$ cat config.mk
export PLATFORM = ihp-sg13g2
export DESIGN_NAME = i2s_clock_sequencer
export DESIGN_NICKNAME = d
export VERILOG_FILES = /design/src/rtl/i2s_pkg.sv /design/src/rtl/i2s_clock_sequencer.sv
export SDC_FILE = /design/constraint.sdc
export NUM_CORES = 1
export LEC_CHECK = 0
export BUFFER_PORTS_ARGS = -buffer_cell sg13g2_buf_2
export CELL_PAD_IN_SITES_DETAIL_PLACEMENT = 0
export CELL_PAD_IN_SITES_GLOBAL_PLACEMENT = 1
export CORE_MARGIN = 20
export CORE_UTILIZATION = 35
export CTS_CLUSTER_SIZE = 8
export DETAILED_ROUTE_END_ITERATION = 8
export PLACE_DENSITY = 0.62
export SYNTH_ARGS = -nofsm -noshare
export SYNTH_HDL_FRONTEND = slang
export SYNTH_SLANG_ARGS = --single-unit
export TNS_END_PERCENT = 10
$ cat constraint.sdc
create_clock -name SYS_CLK -period 1.5 [get_ports SYS_CLK]
set_input_delay 0.075 -clock SYS_CLK [delete_from_list [all_inputs] [get_ports SYS_CLK]]
set_output_delay 0.075 -clock SYS_CLK [all_outputs]
set_load 0.005 [all_outputs]
$ cat src/rtl/i2s_pkg.sv
// Shared definitions for the I2S clock sequencer: FSM states, default
// clock ratios and the fixed 64-slot frame length.
package i2s_pkg;

   typedef enum logic [1:0] {
      ST_IDLE   = 2'd0,
      ST_WARMUP = 2'd1,
      ST_RUN    = 2'd2,
      ST_DRAIN  = 2'd3
   } i2s_state_e;

   localparam int DEF_MCLK_DIV    = 2;
   localparam int DEF_SCLK_RATIO  = 4;
   localparam int DEF_WARMUP_MCLK = 32;

   localparam int SLOT_COUNT = 64;
   localparam int SLOT_W     = $clog2(SLOT_COUNT);

   // SCLK and LRCK toggle only in these two states.
   function automatic logic is_active(input i2s_state_e s);
      return (s == ST_RUN) || (s == ST_DRAIN);
   endfunction

endpackage

$ cat src/rtl/i2s_clock_sequencer.sv
// Generates MCLK/SCLK/LRCK and bit-slot strobes for an I2S PMOD from SYS_CLK,
// with an MCLK-only warm-up and a frame-aligned shutdown.
module i2s_clock_sequencer
   import i2s_pkg::*;
#(
   parameter int MCLK_DIV    = DEF_MCLK_DIV,
   parameter int SCLK_RATIO  = DEF_SCLK_RATIO,
   parameter int WARMUP_MCLK = DEF_WARMUP_MCLK
) (
   input  logic       SYS_CLK,
   input  logic       RST,
   input  logic       EN,
   output logic       MCLK,
   output logic       SCLK,
   output logic       LRCK,
   output logic       SCLK_RISE,
   output logic       SCLK_FALL,
   output logic       FRAME_START,
   output logic [5:0] SLOT,
   output logic       RUNNING,
   output logic [1:0] dbg_state
);

   localparam int P        = 2 * MCLK_DIV;
   localparam int S        = P * SCLK_RATIO;
   localparam int HALF     = S / 2;
   localparam int WARM_LEN = WARMUP_MCLK * P;
   localparam int MC_W     = $clog2(P);
   localparam int PH_W     = $clog2(S);
   localparam int WARM_W   = $clog2(WARM_LEN);

   // EN is a level request, not a handshake: it is sampled on every SYS_CLK
   // edge and a drop only takes effect at a frame boundary once running.

   i2s_state_e              state_q, state_d;
   logic [PH_W-1:0]         ph_q, ph_d;
   logic [SLOT_W-1:0]       slot_q, slot_d;
   logic [WARM_W-1:0]       warm_q, warm_d;
   logic [MC_W-1:0]         mc_q, mc_d, mc_inc;
   logic                    ph_wrap;
   logic                    frame_end;
   logic                    active_d;
   logic                    clocking_d;

   logic                    mclk_d;
   logic                    sclk_d;
   logic                    lrck_d;
   logic                    sclk_rise_d;
   logic                    sclk_fall_d;
   logic                    frame_start_d;
   logic                    running_d;

   assign dbg_state = state_q;

   always_comb begin
      state_d   = state_q;
      ph_d      = ph_q;
      slot_d    = slot_q;
      warm_d    = warm_q;
      mc_d      = mc_q;
      mc_inc    = (mc_q == MC_W'(P - 1)) ? '0 : mc_q + 1'b1;
      ph_wrap   = (ph_q == PH_W'(S - 1));
      frame_end = ph_wrap && (slot_q == SLOT_W'(SLOT_COUNT - 1));

      case (state_q)
         ST_IDLE: begin
            ph_d   = '0;
            slot_d = '0;
            warm_d = '0;
            mc_d   = '0;
            if (EN) begin
               state_d = ST_WARMUP;
            end
         end

         ST_WARMUP: begin
            if (!EN) begin
               state_d = ST_IDLE;
               ph_d    = '0;
               slot_d  = '0;
               warm_d  = '0;
               mc_d    = '0;
            end else begin
               mc_d = mc_inc;
               // Warm-up length is a whole number of MCLK periods, so mc is
               // back at 0 exactly when the first slot begins.
               if (warm_q == WARM_W'(WARM_LEN - 1)) begin
                  state_d = ST_RUN;
                  warm_d  = '0;
                  ph_d    = '0;
                  slot_d  = '0;
               end else begin
                  warm_d = warm_q + 1'b1;
               end
            end
         end

         ST_RUN, ST_DRAIN: begin
            if (frame_end && !EN) begin
               state_d = ST_IDLE;
               ph_d    = '0;
               slot_d  = '0;
               warm_d  = '0;
               mc_d    = '0;
            end else begin
               mc_d    = mc_inc;
               ph_d    = ph_wrap ? '0 : ph_q + 1'b1;
               slot_d  = ph_wrap ? slot_q + 1'b1 : slot_q;
               state_d = EN ? ST_RUN : ST_DRAIN;
            end
         end

         default: begin
            state_d = ST_IDLE;
            ph_d    = '0;
            slot_d  = '0;
            warm_d  = '0;
            mc_d    = '0;
         end
      endcase

      // Outputs are decoded from the next state so the output flops line up
      // with the state they describe.
      active_d      = is_active(state_d);
      clocking_d    = active_d || (state_d == ST_WARMUP);
      mclk_d        = clocking_d && (mc_d >= MC_W'(MCLK_DIV));
      sclk_d        = active_d && (ph_d >= PH_W'(HALF));
      lrck_d        = active_d && slot_d[SLOT_W-1];
      sclk_rise_d   = active_d && (ph_d == PH_W'(HALF));
      sclk_fall_d   = active_d && (ph_d == '0);
      frame_start_d = sclk_fall_d && (slot_d == '0);
      running_d     = active_d;
   end

   always_ff @(posedge SYS_CLK) begin
      if (RST) begin
         state_q     <= ST_IDLE;
         ph_q        <= '0;
         slot_q      <= '0;
         warm_q      <= '0;
         mc_q        <= '0;
         MCLK        <= 1'b0;
         SCLK        <= 1'b0;
         LRCK        <= 1'b0;
         SCLK_RISE   <= 1'b0;
         SCLK_FALL   <= 1'b0;
         FRAME_START <= 1'b0;
         SLOT        <= '0;
         RUNNING     <= 1'b0;
      end else begin
         state_q     <= state_d;
         ph_q        <= ph_d;
         slot_q      <= slot_d;
         warm_q      <= warm_d;
         mc_q        <= mc_d;
         MCLK        <= mclk_d;
         SCLK        <= sclk_d;
         LRCK        <= lrck_d;
         SCLK_RISE   <= sclk_rise_d;
         SCLK_FALL   <= sclk_fall_d;
         FRAME_START <= frame_start_d;
         SLOT        <= active_d ? slot_d : '0;
         RUNNING     <= running_d;
      end
   end

endmodule

Word level (Yosys, flattened, before mapping):

Index checks and enable logic that the tools add are counted.

* order comparisons: 2
* add/sub/neg operators: 4
* bitwise logic cells: 1
* multiplexer cells: 24
* equal/unequal tests: 12
* reduce and logical (&&, ||, !) cells: 16

Operator list (count)
* $mux 6: 4
* $mux 7: 3
* $pmux 7 s3: 1
* $pmux 6 s3: 1
* $mux 4: 4
* $mux 2: 7
* $pmux 2 s3: 2
* $pmux 4 s3: 1
* $eq 2x2->1 const B: 5
* $eq 4x4->1 const B: 2
* $logic_and 1x1->1: 8
* $add 7x1->7 const B: 1
* $eq 7x7->1 const B: 1
* $add 6x1->6 const B: 1
* $eq 6x6->1 const B: 1
* $logic_not 6->1: 1
* $add 4x1->4 const B: 1
* $eq 2x1->1 const B: 2
* $ge 4x4->1 const B: 1
* $logic_not 4->1: 1
* $reduce_or 2->1: 2
* $add 2x1->2 const B: 1
* $ge 2x2->1 const B: 1
* $logic_not 2->1: 1
* 5 further kinds: 6

* input bits: 3
* register bits after elaboration: 34
* logic and storage cells: 72

Logic depth before layout (Yosys ltp):

Gate-level depths: netlist of the first run.

* depth in word-level cells: 9
* gate-level depth with buffers: 7

Worst setup path before layout of the first run:

OpenSTA, ideal clock, no wires.

* path type: flip-flop to flip-flop
* from: reg ph_q[0]
* to: reg FRAME_START
* stages on the path, launching flop included: 6
* data required time: 1.380 ns
* arrival time: 0.988 ns
* buffers on the path: 0
* slack: 0.392 ns
* cells stage by stage: dfrbpq_1 -> and4_1 -> and4_1 -> a21oi_1 -> a221oi_1 -> and4_1

* word-level cells in the longest chain between the ends: 9
* elaborated cells on any way between the ends: 21
* classes of those cells: 1 x add/sub; 3 x eq/ne; 10 x mux; 7 x reduce/logical

Ends and longest elaborated chain
* from (decl): RTL line i2s_clock_sequencer.sv:36 `logic [PH_W-1:0] ph_q, ph_d;`
* from (signal assigned): RTL line i2s_clock_sequencer.sv:152 `ph_q <= ph_d;`
* parallel branches: the longest is 8 deep, another holds $add 4x1->4
* $logic_and 1x1->1 *: RTL line i2s_clock_sequencer.sv:131 `frame_start_d = sclk_fall_d && (slot_d == '0);`
* to (signal assigned): RTL line i2s_clock_sequencer.sv:161 `FRAME_START <= frame_start_d;`
* to (decl): RTL line i2s_clock_sequencer.sv:18 `output logic FRAME_START,`

Every way passes the cells marked *.
A chain may end at the register's enable or synchronous reset.

Worst setup path after layout of the first run:

* from: reg slot_q[0]
* to: reg SLOT[1]

* word-level cells in the longest chain between the ends: 9
* elaborated cells on any way between the ends: 14
* classes of those cells: 1 x add/sub; 3 x eq/ne; 5 x mux; 1 x bitwise; 4 x reduce/logical

Ends and longest elaborated chain
* from (decl): RTL line i2s_clock_sequencer.sv:37 `logic [SLOT_W-1:0] slot_q, slot_d;`
* from (signal assigned): RTL line i2s_clock_sequencer.sv:153 `slot_q <= slot_d;`
* $eq 6x6->1: RTL line i2s_clock_sequencer.sv:63 `frame_end = ph_wrap && (slot_q == SLOT_W'(SLOT_COUNT - 1));`
* $logic_and 1x1->1: RTL line i2s_clock_sequencer.sv:63
* $logic_and 1x1->1: RTL line i2s_clock_sequencer.sv:99 `if (frame_end && !EN) begin`
* $mux 2: RTL line i2s_clock_sequencer.sv:99
* $pmux 2 s3: RTL line i2s_clock_sequencer.sv:65 `case (state_q)`
* $eq 2x2->1: RTL line i2s_pkg.sv:21 `return (s == ST_RUN) || (s == ST_DRAIN);`
* $logic_or 1x1->1: RTL line i2s_pkg.sv:21
* $not 1->1 (no source line)
* $reduce_or 2->1 (no source line)
* to (signal assigned): RTL line i2s_clock_sequencer.sv:162 `SLOT <= active_d ? slot_d : '0;`
* to (decl): RTL line i2s_clock_sequencer.sv:19 `output logic [5:0] SLOT,`

Parallel ways exist; a longest one is shown, timed or not.

==> flow_summary_export.csv, run 1 <==
group,metric,value,unit
drt,vias,1119,
timing,fin_crit_sh,87.4,%
timing,finalHoldViolations,0,
clock_network,clk_latency,0.22,ns
floorplanning,nWellTaps,0,
drt,vias_per_cell,5.41,
clock_network,htreeDepth,3,
finish,n_antenna_cell,0,
drt,drt_iter0_markers,54,
clock_network,cts_resized,0,
synth,syn_inst,150,
grt,grt_pass1_wl,7.21,mm
power_and_ir_drop,power_density,493,nW/um^2
timing,fmax,0.763,GHz
finish,nets,212,
grt,grt_max_degree,9,
outcome,status,"completed",
floorplanning,start_util,37.5,%
grt,antenna_found_initial,0,
floorplanning,io_pins,18,
finish,drive_above_1_share,14.0,%
critical_path,worstSetupPathType,"register to register",
critical_path,critPathMaxFanout,7,
clock_network,clk_pin_slew,0.04,ns
floorplanning,core_region_area,7300,sq um
timing,fin_crit,1.31,ns
critical_path,worstSetupEndpointType,"register",
synth,synth_cell_types,28,
timing,finalMaxSlewViolations,0,
finish,stdcell_count,207,
clock_network,cts_tree,"built",
timing,tightestPinTransition,0.297,ns
drt,wire_per_inst,21.0,um
drt,post-route-drc-count,0,
critical_path,cp.required,1.60,ns
grt,gr-total-overflow,0,
clock_network,cts_setup_buffers,0,
min_path,holdCritPathClass,"primary input to register",
place,hpwl,3.43,mm
floorplanning,die_y,128,um
place,globalplace.congestion,0.478,
flow_run,cap_violations,0,
floorplanning,die_w,128,um
grt,grt_pass1_vias,1222,
synth,synth_seq_cells,32,
power_and_ir_drop,total_leakage_power,261,nW
critical_path,start_kind,"register",
timing,relSlewSlack,88.1,%
timing,finalSetupViolCount,0,
drt,routed_wl,4.36,mm
clock_network,postCtsHoldBufs,0,
timing,skew,0.00286,ns
clock_network,cts.sinks,32,
synth,synth-main-ff-cell,"dfrbpq_1",
power_and_ir_drop,total_power,0.00159,W
finish,final_cell_mix,"32 x dfrbpq_1, 32 x tiehi, 29 x nor2_1",
drt,drt-pass1-iter-count,3,
clock_network,cts_made_buffers,9,
place,io_buffer_count,17,
critical_path,cp.arrival,1.41,ns
timing,drv_fanout,0,
synth,synth_area,2740,sq um
place,post-place-cells,198,
clock_network,root_buffer,"buf_4",
floorplanning,dieArea,16500,sq um
synth,syn_area_per_cell,18.2,sq um
finish,syn2layout_area_growth,18.1,%
synth,yosysSeqAreaShare,57.3,%
power_and_ir_drop,vdd_ir_drop_max,3730,uV
floorplanning,num_rows,22,
clock_network,clock_path_buffers,2,
timing,setup_tns,0,ns
synth,yosysWarnings,1,
timing,rsz0062_at_grt,"false",
grt,track_usage,4.16,%
drt,drtAntennaViolNets,0,
==> flip-flops by register name, indices dropped and copies added, names as in the netlist <==
name	flops
SLOT	6
FRAME_START	1
RUNNING	1
SCLK_RISE	1
LRCK	1
mc_q	2
warm_q	7
slot_q	6
dbg_state	1
SCLK_FALL	1
ph_q	4
SCLK	1
==> synthesized netlist by cell type, drive strengths merged (4+ instances only) <==
library cell	n	area (sq um)
nand2	5	36.3
buf	5	50.8
xor2	6	87.1
nor3	6	54.4
and4	4	58.1
dfrbpq	32	1570
nor2	30	221
and2	6	54.4
a21oi	11	105
inv	6	32.7
xnor2	7	102
a22oi	9	97.6
==> worst max-delay path: stages (launching register included) <==
cell and delay, ns:
dfrbpq_1 0.24, nand4_1 0.24, or3_1 0.25, a22oi_1 0.17, buf_1 0.20, nor2_1 0.08
==> final timing paths <==
kind	startpoint	end	slack, ns	cells past startpoint
setup / recovery	slot_q[0]	SLOT[1]	0.19	5
hold / removal	RST	warm_q[0]	0.05	2
hold reg to reg	mc_q[0]	mc_q[0]	0.27	1
setup reg to reg	slot_q[0]	SLOT[1]	0.19	5
==> cells by family after synthesis <==
logic type / after synthesis / share of synthesized area [%]
AO/OA/AOI/OAI: 27 / 10.3
XOR/XNOR: 13 / 6.90
buffers and inverters: 11 / 3.05
flip-flops: 32 / 57.3
multiplexers: 1 / 0.663
other: 1 / 0.265
AND/OR/NAND/NOR: 65 / 21.5
==> power breakdown <==
| part | total [W] | internal [W] | switching, W |
|---|---|---|---|
| sequential | 0.00116 | 0.00116 | 0.00000154 |
| combinational | 0.0000258 | 0.00000602 | 0.0000198 |
| clock | 0.000409 | 0.000219 | 0.000190 |
==> per-stage QoR <==
stage / hold WS (ns) / area [sq um] / utilization, % / setup WS [ns]
after CTS: 0.0478 / 3230 / 44.2 / 0.182
after detailed placement: 0.267 / 3100 / 42.4 / 0.195
after global routing: 0.0409 / 3230 / 44.2 / 0.0679
after floorplan: 0.131 / 2960 / - / 0.392
after global placement: 0.254 / 3100 / 42.4 / 0.196
final: 0.0547 / 3230 / 44.2 / 0.189
==> area by class of cell <==
cell class | instances | area, sq um
inverter | 6 | 32.7
fill | 462 | 4070
timing repair buffer | 22 | 191
multi-input combinational | 106 | 1080
sequential | 32 | 1570
clock buffer | 9 | 131
tie | 32 | 232
==> routing by layer <==
layer   up-vias  track usage [%]  wire, um  share of wire (%)
Metal1      627                -         -                  -
Metal2      486             9.79      2230                 51
Metal3        6             7.15      2100                 48
Metal4        0                0        26               0.60
Metal5        -                0         0                  0
No activity file was read; power rests on OpenSTA's default activity.
==> run 2: changes to the inputs <==
Settings changed: CORE_UTILIZATION 35 to 45, PLACE_DENSITY 0.62 to 0.77.
==> run 2 against run 1 <==
Compared with the run above: design area up 0.51%; via count grew 1.3%; combinational power rose by 2%; clock power down 2%; core utilization rose by 14 points; clock skew grew 0.0024 ns; sequential power about the same; sequential cell count did not move; critical path type unchanged; count of clock-buffer cells in the layout is the same; setup slack better by 0.031 ns; non-clock buffer count up 2; critical path depth rose by 1.
==> flow_summary_export.csv, run 2 (synthesis gave the netlist of run 1 again) <==
group,metric,value,unit
outcome,status,"completed",
critical_path,cp.arrival,1.38,ns
place,placed_area,3120,sq um
grt,antenna_found_initial,0,
flow_run,cap_violations,0,
power_and_ir_drop,power_density,488,nW/um^2
critical_path,worstSetupEndpointType,"register",
timing,fin_crit_sh,85.3,%
timing,finalMaxSlewViolations,0,
floorplanning,io_pins,18,
finish,regArea,1570,sq um
drt,drt-pass1-iter-count,4,
clock_network,cts_resized,0,
finish,multi_input_area,1080,sq um
finish,syn2layout_area_growth,18.7,%
drt,post-route-drc-count,0,
floorplanning,start_util,49.0,%
drt,drt_iter0_markers,35,
clock_network,cts_setup_buffers,0,
floorplanning,die_y,118,um
finish,final_area,3250,sq um
drt,drtAntennaViolNets,0,
place,hpwl,3.31,mm
finish,top_regs,"warm_q x7, SLOT x6, slot_q x6",
drt,routed_wl,4.20,mm
power_and_ir_drop,pwr-share-clk,25.2,%
timing,drv_fanout,0,
timing,skew,0.00525,ns
critical_path,cp.required,1.60,ns
finish,fillers,323,
clock_network,clock_path_buffers,2,
clock_network,cts_tree,"built",
critical_path,start_kind,"register",
clock_network,root_buffer,"buf_4",
finish,stdcell_count,209,
clock_network,postCtsHoldBufs,0,
clock_network,cts_made_buffers,9,
timing,relSlewSlack,88.1,%
place,globalplace.congestion,0.473,
finish,drive_above_1_share,14.4,%
clock_network,clk_latency,0.22,ns
grt,grt_pass1_vias,1135,
timing,setup_tns,0,ns
grt,grt_max_degree,9,
place,post-place-cells,200,
timing,finalHoldViolations,0,
floorplanning,nWellTaps,0,
finish,nets,214,
floorplanning,num_rows,19,
critical_path,critPathMaxFanout,7,
finish,largest_reg_flops,7,
floorplanning,core_region_area,5580,sq um
timing,fin_crit,1.28,ns
power_and_ir_drop,switching_share,12.8,%
drt,vias,1133,
finish,top_register,"warm_q",
power_and_ir_drop,p_comb_share,1.7,%
grt,gr-total-overflow,0,
min_path,holdCritPathClass,"primary input to register",
timing,fmax,0.781,GHz
finish,n_antenna_cell,0,
grt,grt_pass1_wl,6.66,mm
grt,track_usage,4.50,%
clock_network,htreeDepth,3,
timing,finalSetupViolCount,0,
floorplanning,dieArea,13900,sq um
place,io_buffer_count,17,
drt,vias_per_cell,5.42,
drt,wire_per_inst,20.1,um
power_and_ir_drop,total_leakage_power,155,nW
timing,worst_hold_slack,0.0482,ns
finish,final_cell_mix,"32 x dfrbpq_1, 32 x tiehi, 29 x nor2_1",
power_and_ir_drop,seq_power_share,73.1,%
floorplanning,die_w,118,um
clock_network,cts.sinks,32,
timing,tightestPinTransition,0.297,ns
power_and_ir_drop,internal-power,0.00138,W
power_and_ir_drop,vdd_ir_drop_max,3120,uV
critical_path,worstSetupPathType,"register to register",
timing,rsz0062_at_grt,"false",
power_and_ir_drop,p_switching,0.000203,W
clock_network,clk_pin_slew,0.04,ns
[run 2: worst max-delay path, stage by stage, from the launching register on]
cell and delay [ns]:
dfrbpq_1 0.25, nand4_1 0.17, buf_1 0.12, nor3_1 0.18
xor2_1 0.14, a22oi_1 0.14, and4_1 0.16
[run 2: worst paths after layout]
path	startpoint	endpoint	slack [ns]	depth (start not counted)
setup / recovery	slot_q[0]	FRAME_START	0.22	6
hold / removal	RST	dbg_state[0]	0.05	2
setup reg to reg	slot_q[0]	FRAME_START	0.22	6
hold reg to reg	mc_q[0]	mc_q[0]	0.27	1
[run 2: cell type report]
| cell class | instances | area share, % |
|---|---|---|
| repair buffers | 24 | 6.37 |
| inverters | 6 | 1.01 |
| flip-flops and latches | 32 | 48.3 |
| tie cells | 32 | 7.15 |
| multi-input cells | 106 | 33.2 |
| clock buffers | 9 | 4.02 |
[run 2: metrics by stage]
stage,total power (W),utilization [%],setup slack (ns)
2_1_floorplan,0.00119,-,0.392
3_3_place_gp,0.00120,55.8,0.271
3_5_place_dp,0.00120,55.8,0.248
4_1_cts,0.00160,58.2,0.227
5_1_grt,0.00164,58.2,0.112
6_report,0.00158,58.2,0.220
[run 2: layer usage]
layer   wire length, um  global-route usage, %
Metal2             2220                   10.8
Metal3             1920                   7.60
Metal4               68                      0
Metal5                0                      0
[run 2: power groups by stage]
stage	sequential [W]	clock (W)	combinational, W
3_3_place_gp	0.00117	0	0.0000250
2_1_floorplan	0.00117	0	0.0000168
4_1_cts	0.00116	0.000416	0.0000254
5_1_grt	0.00116	0.000448	0.0000308
6_report	0.00116	0.000400	0.0000263
3_5_place_dp	0.00117	0	0.0000254
==> run 3: changes to the inputs <==
Settings changed: CELL_PAD_IN_SITES_DETAIL_PLACEMENT 0 to 1, MAX_ROUTING_LAYER set to Metal4.
==> run 3 against run 2 <==
Compared with the run above: final cell count is the same; setup slack improved by 0.010 ns; power up 0.59%; design area stayed put; wire length up 13%; register-to-register slack barely moved; via count is 3.4% higher; critical path type unchanged.
==> flow_summary_export.csv, run 3 (synthesis gave the netlist of run 1 again) <==
group,metric,value,unit
power_and_ir_drop,vdd_ir_drop_max,3790,uV
power_and_ir_drop,switching_share,13.3,%
drt,routed_wl,4.74,mm
timing,fin_crit,1.27,ns
finish,largest_reg_flops,7,
clock_network,htreeDepth,3,
power_and_ir_drop,internal-power,0.00138,W
finish,top_register,"warm_q",
finish,drive_above_1_share,14.4,%
grt,track_usage,6.85,%
critical_path,worstReg2RegStart,"slot_q[0]",
drt,vias_per_cell,5.61,
clock_network,postCtsHoldBufs,0,
power_and_ir_drop,pwr-share-clk,25.7,%
timing,finalHoldViolations,0,
place,pre_cts_ws,0.245,ns
timing,setup_tns,0,ns
min_path,holdCritPathClass,"primary input to register",
power_and_ir_drop,p_switching,0.000213,W
place,io_buffer_count,17,
timing,skew,0.00998,ns
floorplanning,dieArea,13900,sq um
critical_path,worstSetupEndpointType,"register",
finish,n_antenna_cell,0,
critical_path,r2r_end,"FRAME_START",
floorplanning,io_pins,18,
min_path,min_from,"EN",
timing,setup_ws,0.230,ns
critical_path,r2r_slack,0.23,ns
timing,relSlewSlack,88.0,%
place,placed_area,3120,sq um
critical_path,reg2regPathDepth,6,
power_and_ir_drop,seq_power_share,72.6,%
place,globalplace.congestion,0.580,
floorplanning,die_y,118,um
clock_network,cts_setup_buffers,0,
grt,grt_pass1_vias,1234,
power_and_ir_drop,p_comb_share,1.7,%
floorplanning,core_region_area,5580,sq um
timing,finalMaxSlewViolations,0,
finish,fillers,386,
flow_run,cap_violations,0,
grt,gr-total-overflow,0,
grt,antenna_found_initial,0,
finish,top_regs,"warm_q x7, SLOT x6, slot_q x6",
clock_network,cts_made_buffers,9,
power_and_ir_drop,power_density,491,nW/um^2
drt,wire_per_inst,22.7,um
timing,fmax,0.787,GHz
finish,syn2layout_area_growth,18.7,%
clock_network,cts.sinks,32,
clock_network,root_buffer,"buf_4",
critical_path,critPathMaxFanout,7,
critical_path,cp.required,1.59,ns
timing,finalSetupViolCount,0,
clock_network,clk_pin_slew,0.04,ns
drt,drt-pass1-iter-count,4,
timing,tightestPinTransition,0.302,ns
timing,drv_fanout,0,
timing,worst_hold_slack,0.0664,ns
finish,final_cell_mix,"32 x dfrbpq_1, 32 x tiehi, 29 x nor2_1",
min_path,min_path_cells,3,
finish,nets,214,
floorplanning,nWellTaps,0,
floorplanning,die_w,118,um
timing,rsz0062_at_grt,"false",
clock_network,clock_path_buffers,2,
clock_network,cts_resized,0,
critical_path,cp.arrival,1.36,ns
critical_path,start_kind,"register",
drt,post-route-drc-count,0,
timing,fin_crit_sh,84.7,%
place,hpwl,3.71,mm
critical_path,worstSetupPathType,"register to register",
grt,grt_pass1_wl,7.46,mm
power_and_ir_drop,total_leakage_power,136,nW
finish,final_area,3250,sq um
floorplanning,num_rows,19,
drt,drt_iter0_markers,24,
drt,vias,1172,
min_path,min_to,"dbg_state[0]",
clock_network,clk_latency,0.22,ns
drt,drtAntennaViolNets,0,
floorplanning,start_util,49.0,%
clock_network,cts_tree,"built",
outcome,status,"completed",
grt,grt_max_degree,9,
[run 3: cell counts in the layout (fill, tap and decap cells not counted)]
No cell type changed its count.
[run 3: metal layers]
layer	routed length [um]	part of all wire (%)	vias up	GRT usage, %
Metal1	-	-	633	-
Metal2	2540	54	522	12.5
Metal3	2090	44	17	7.70
Metal4	105	2.2	0	0.102
Metal5	0	0	-	-
[run 3: power by group through the flow]
stage / Clock (W) / Sequential, W / Combinational (W)
floorplan: 0 / 0.00117 / 0.0000168
global placement: 0 / 0.00117 / 0.0000250
detailed placement: 0 / 0.00117 / 0.0000261
CTS: 0.000423 / 0.00116 / 0.0000261
global route: 0.000445 / 0.00116 / 0.0000310
finish: 0.000409 / 0.00116 / 0.0000271
[run 3: how the worst max path moves through the flow]
stage | to | from
2_1_floorplan | FRAME_START | ph_q[0]
3_5_place_dp | FRAME_START | slot_q[0]
4_1_cts | FRAME_START | slot_q[0]
6_report | FRAME_START | slot_q[0]
3_3_place_gp | FRAME_START | slot_q[1]
5_1_grt | FRAME_START | slot_q[1]
[run 3: metrics by stage]
stage / util (%) / cells / total power [W]
2_1_floorplan: - / 181 / 0.00119
3_5_place_dp: 55.8 / 200 / 0.00120
3_3_place_gp: 55.8 / 200 / 0.00120
6_report: 58.2 / 209 / 0.00159
4_1_cts: 58.2 / 209 / 0.00161
5_1_grt: 58.2 / 209 / 0.00163
[run 3: area by class of cell]
type,instances,area [sq um],share of cell area [%]
Clock buffer,9,131,4.02
Inverter,6,32.7,1.01
Multi-Input combinational cell,106,1080,33.2
Sequential cell,32,1570,48.3
Tie cell,32,232,7.15
Timing Repair Buffer,24,207,6.37
[run 3: critical path, stage by stage (launching register included)]
cell	delay [ns]
dfrbpq_1	0.25
nand4_1	0.17
buf_1	0.13
nor3_1	0.16
xor2_1	0.14
a22oi_1	0.14
and4_1	0.16
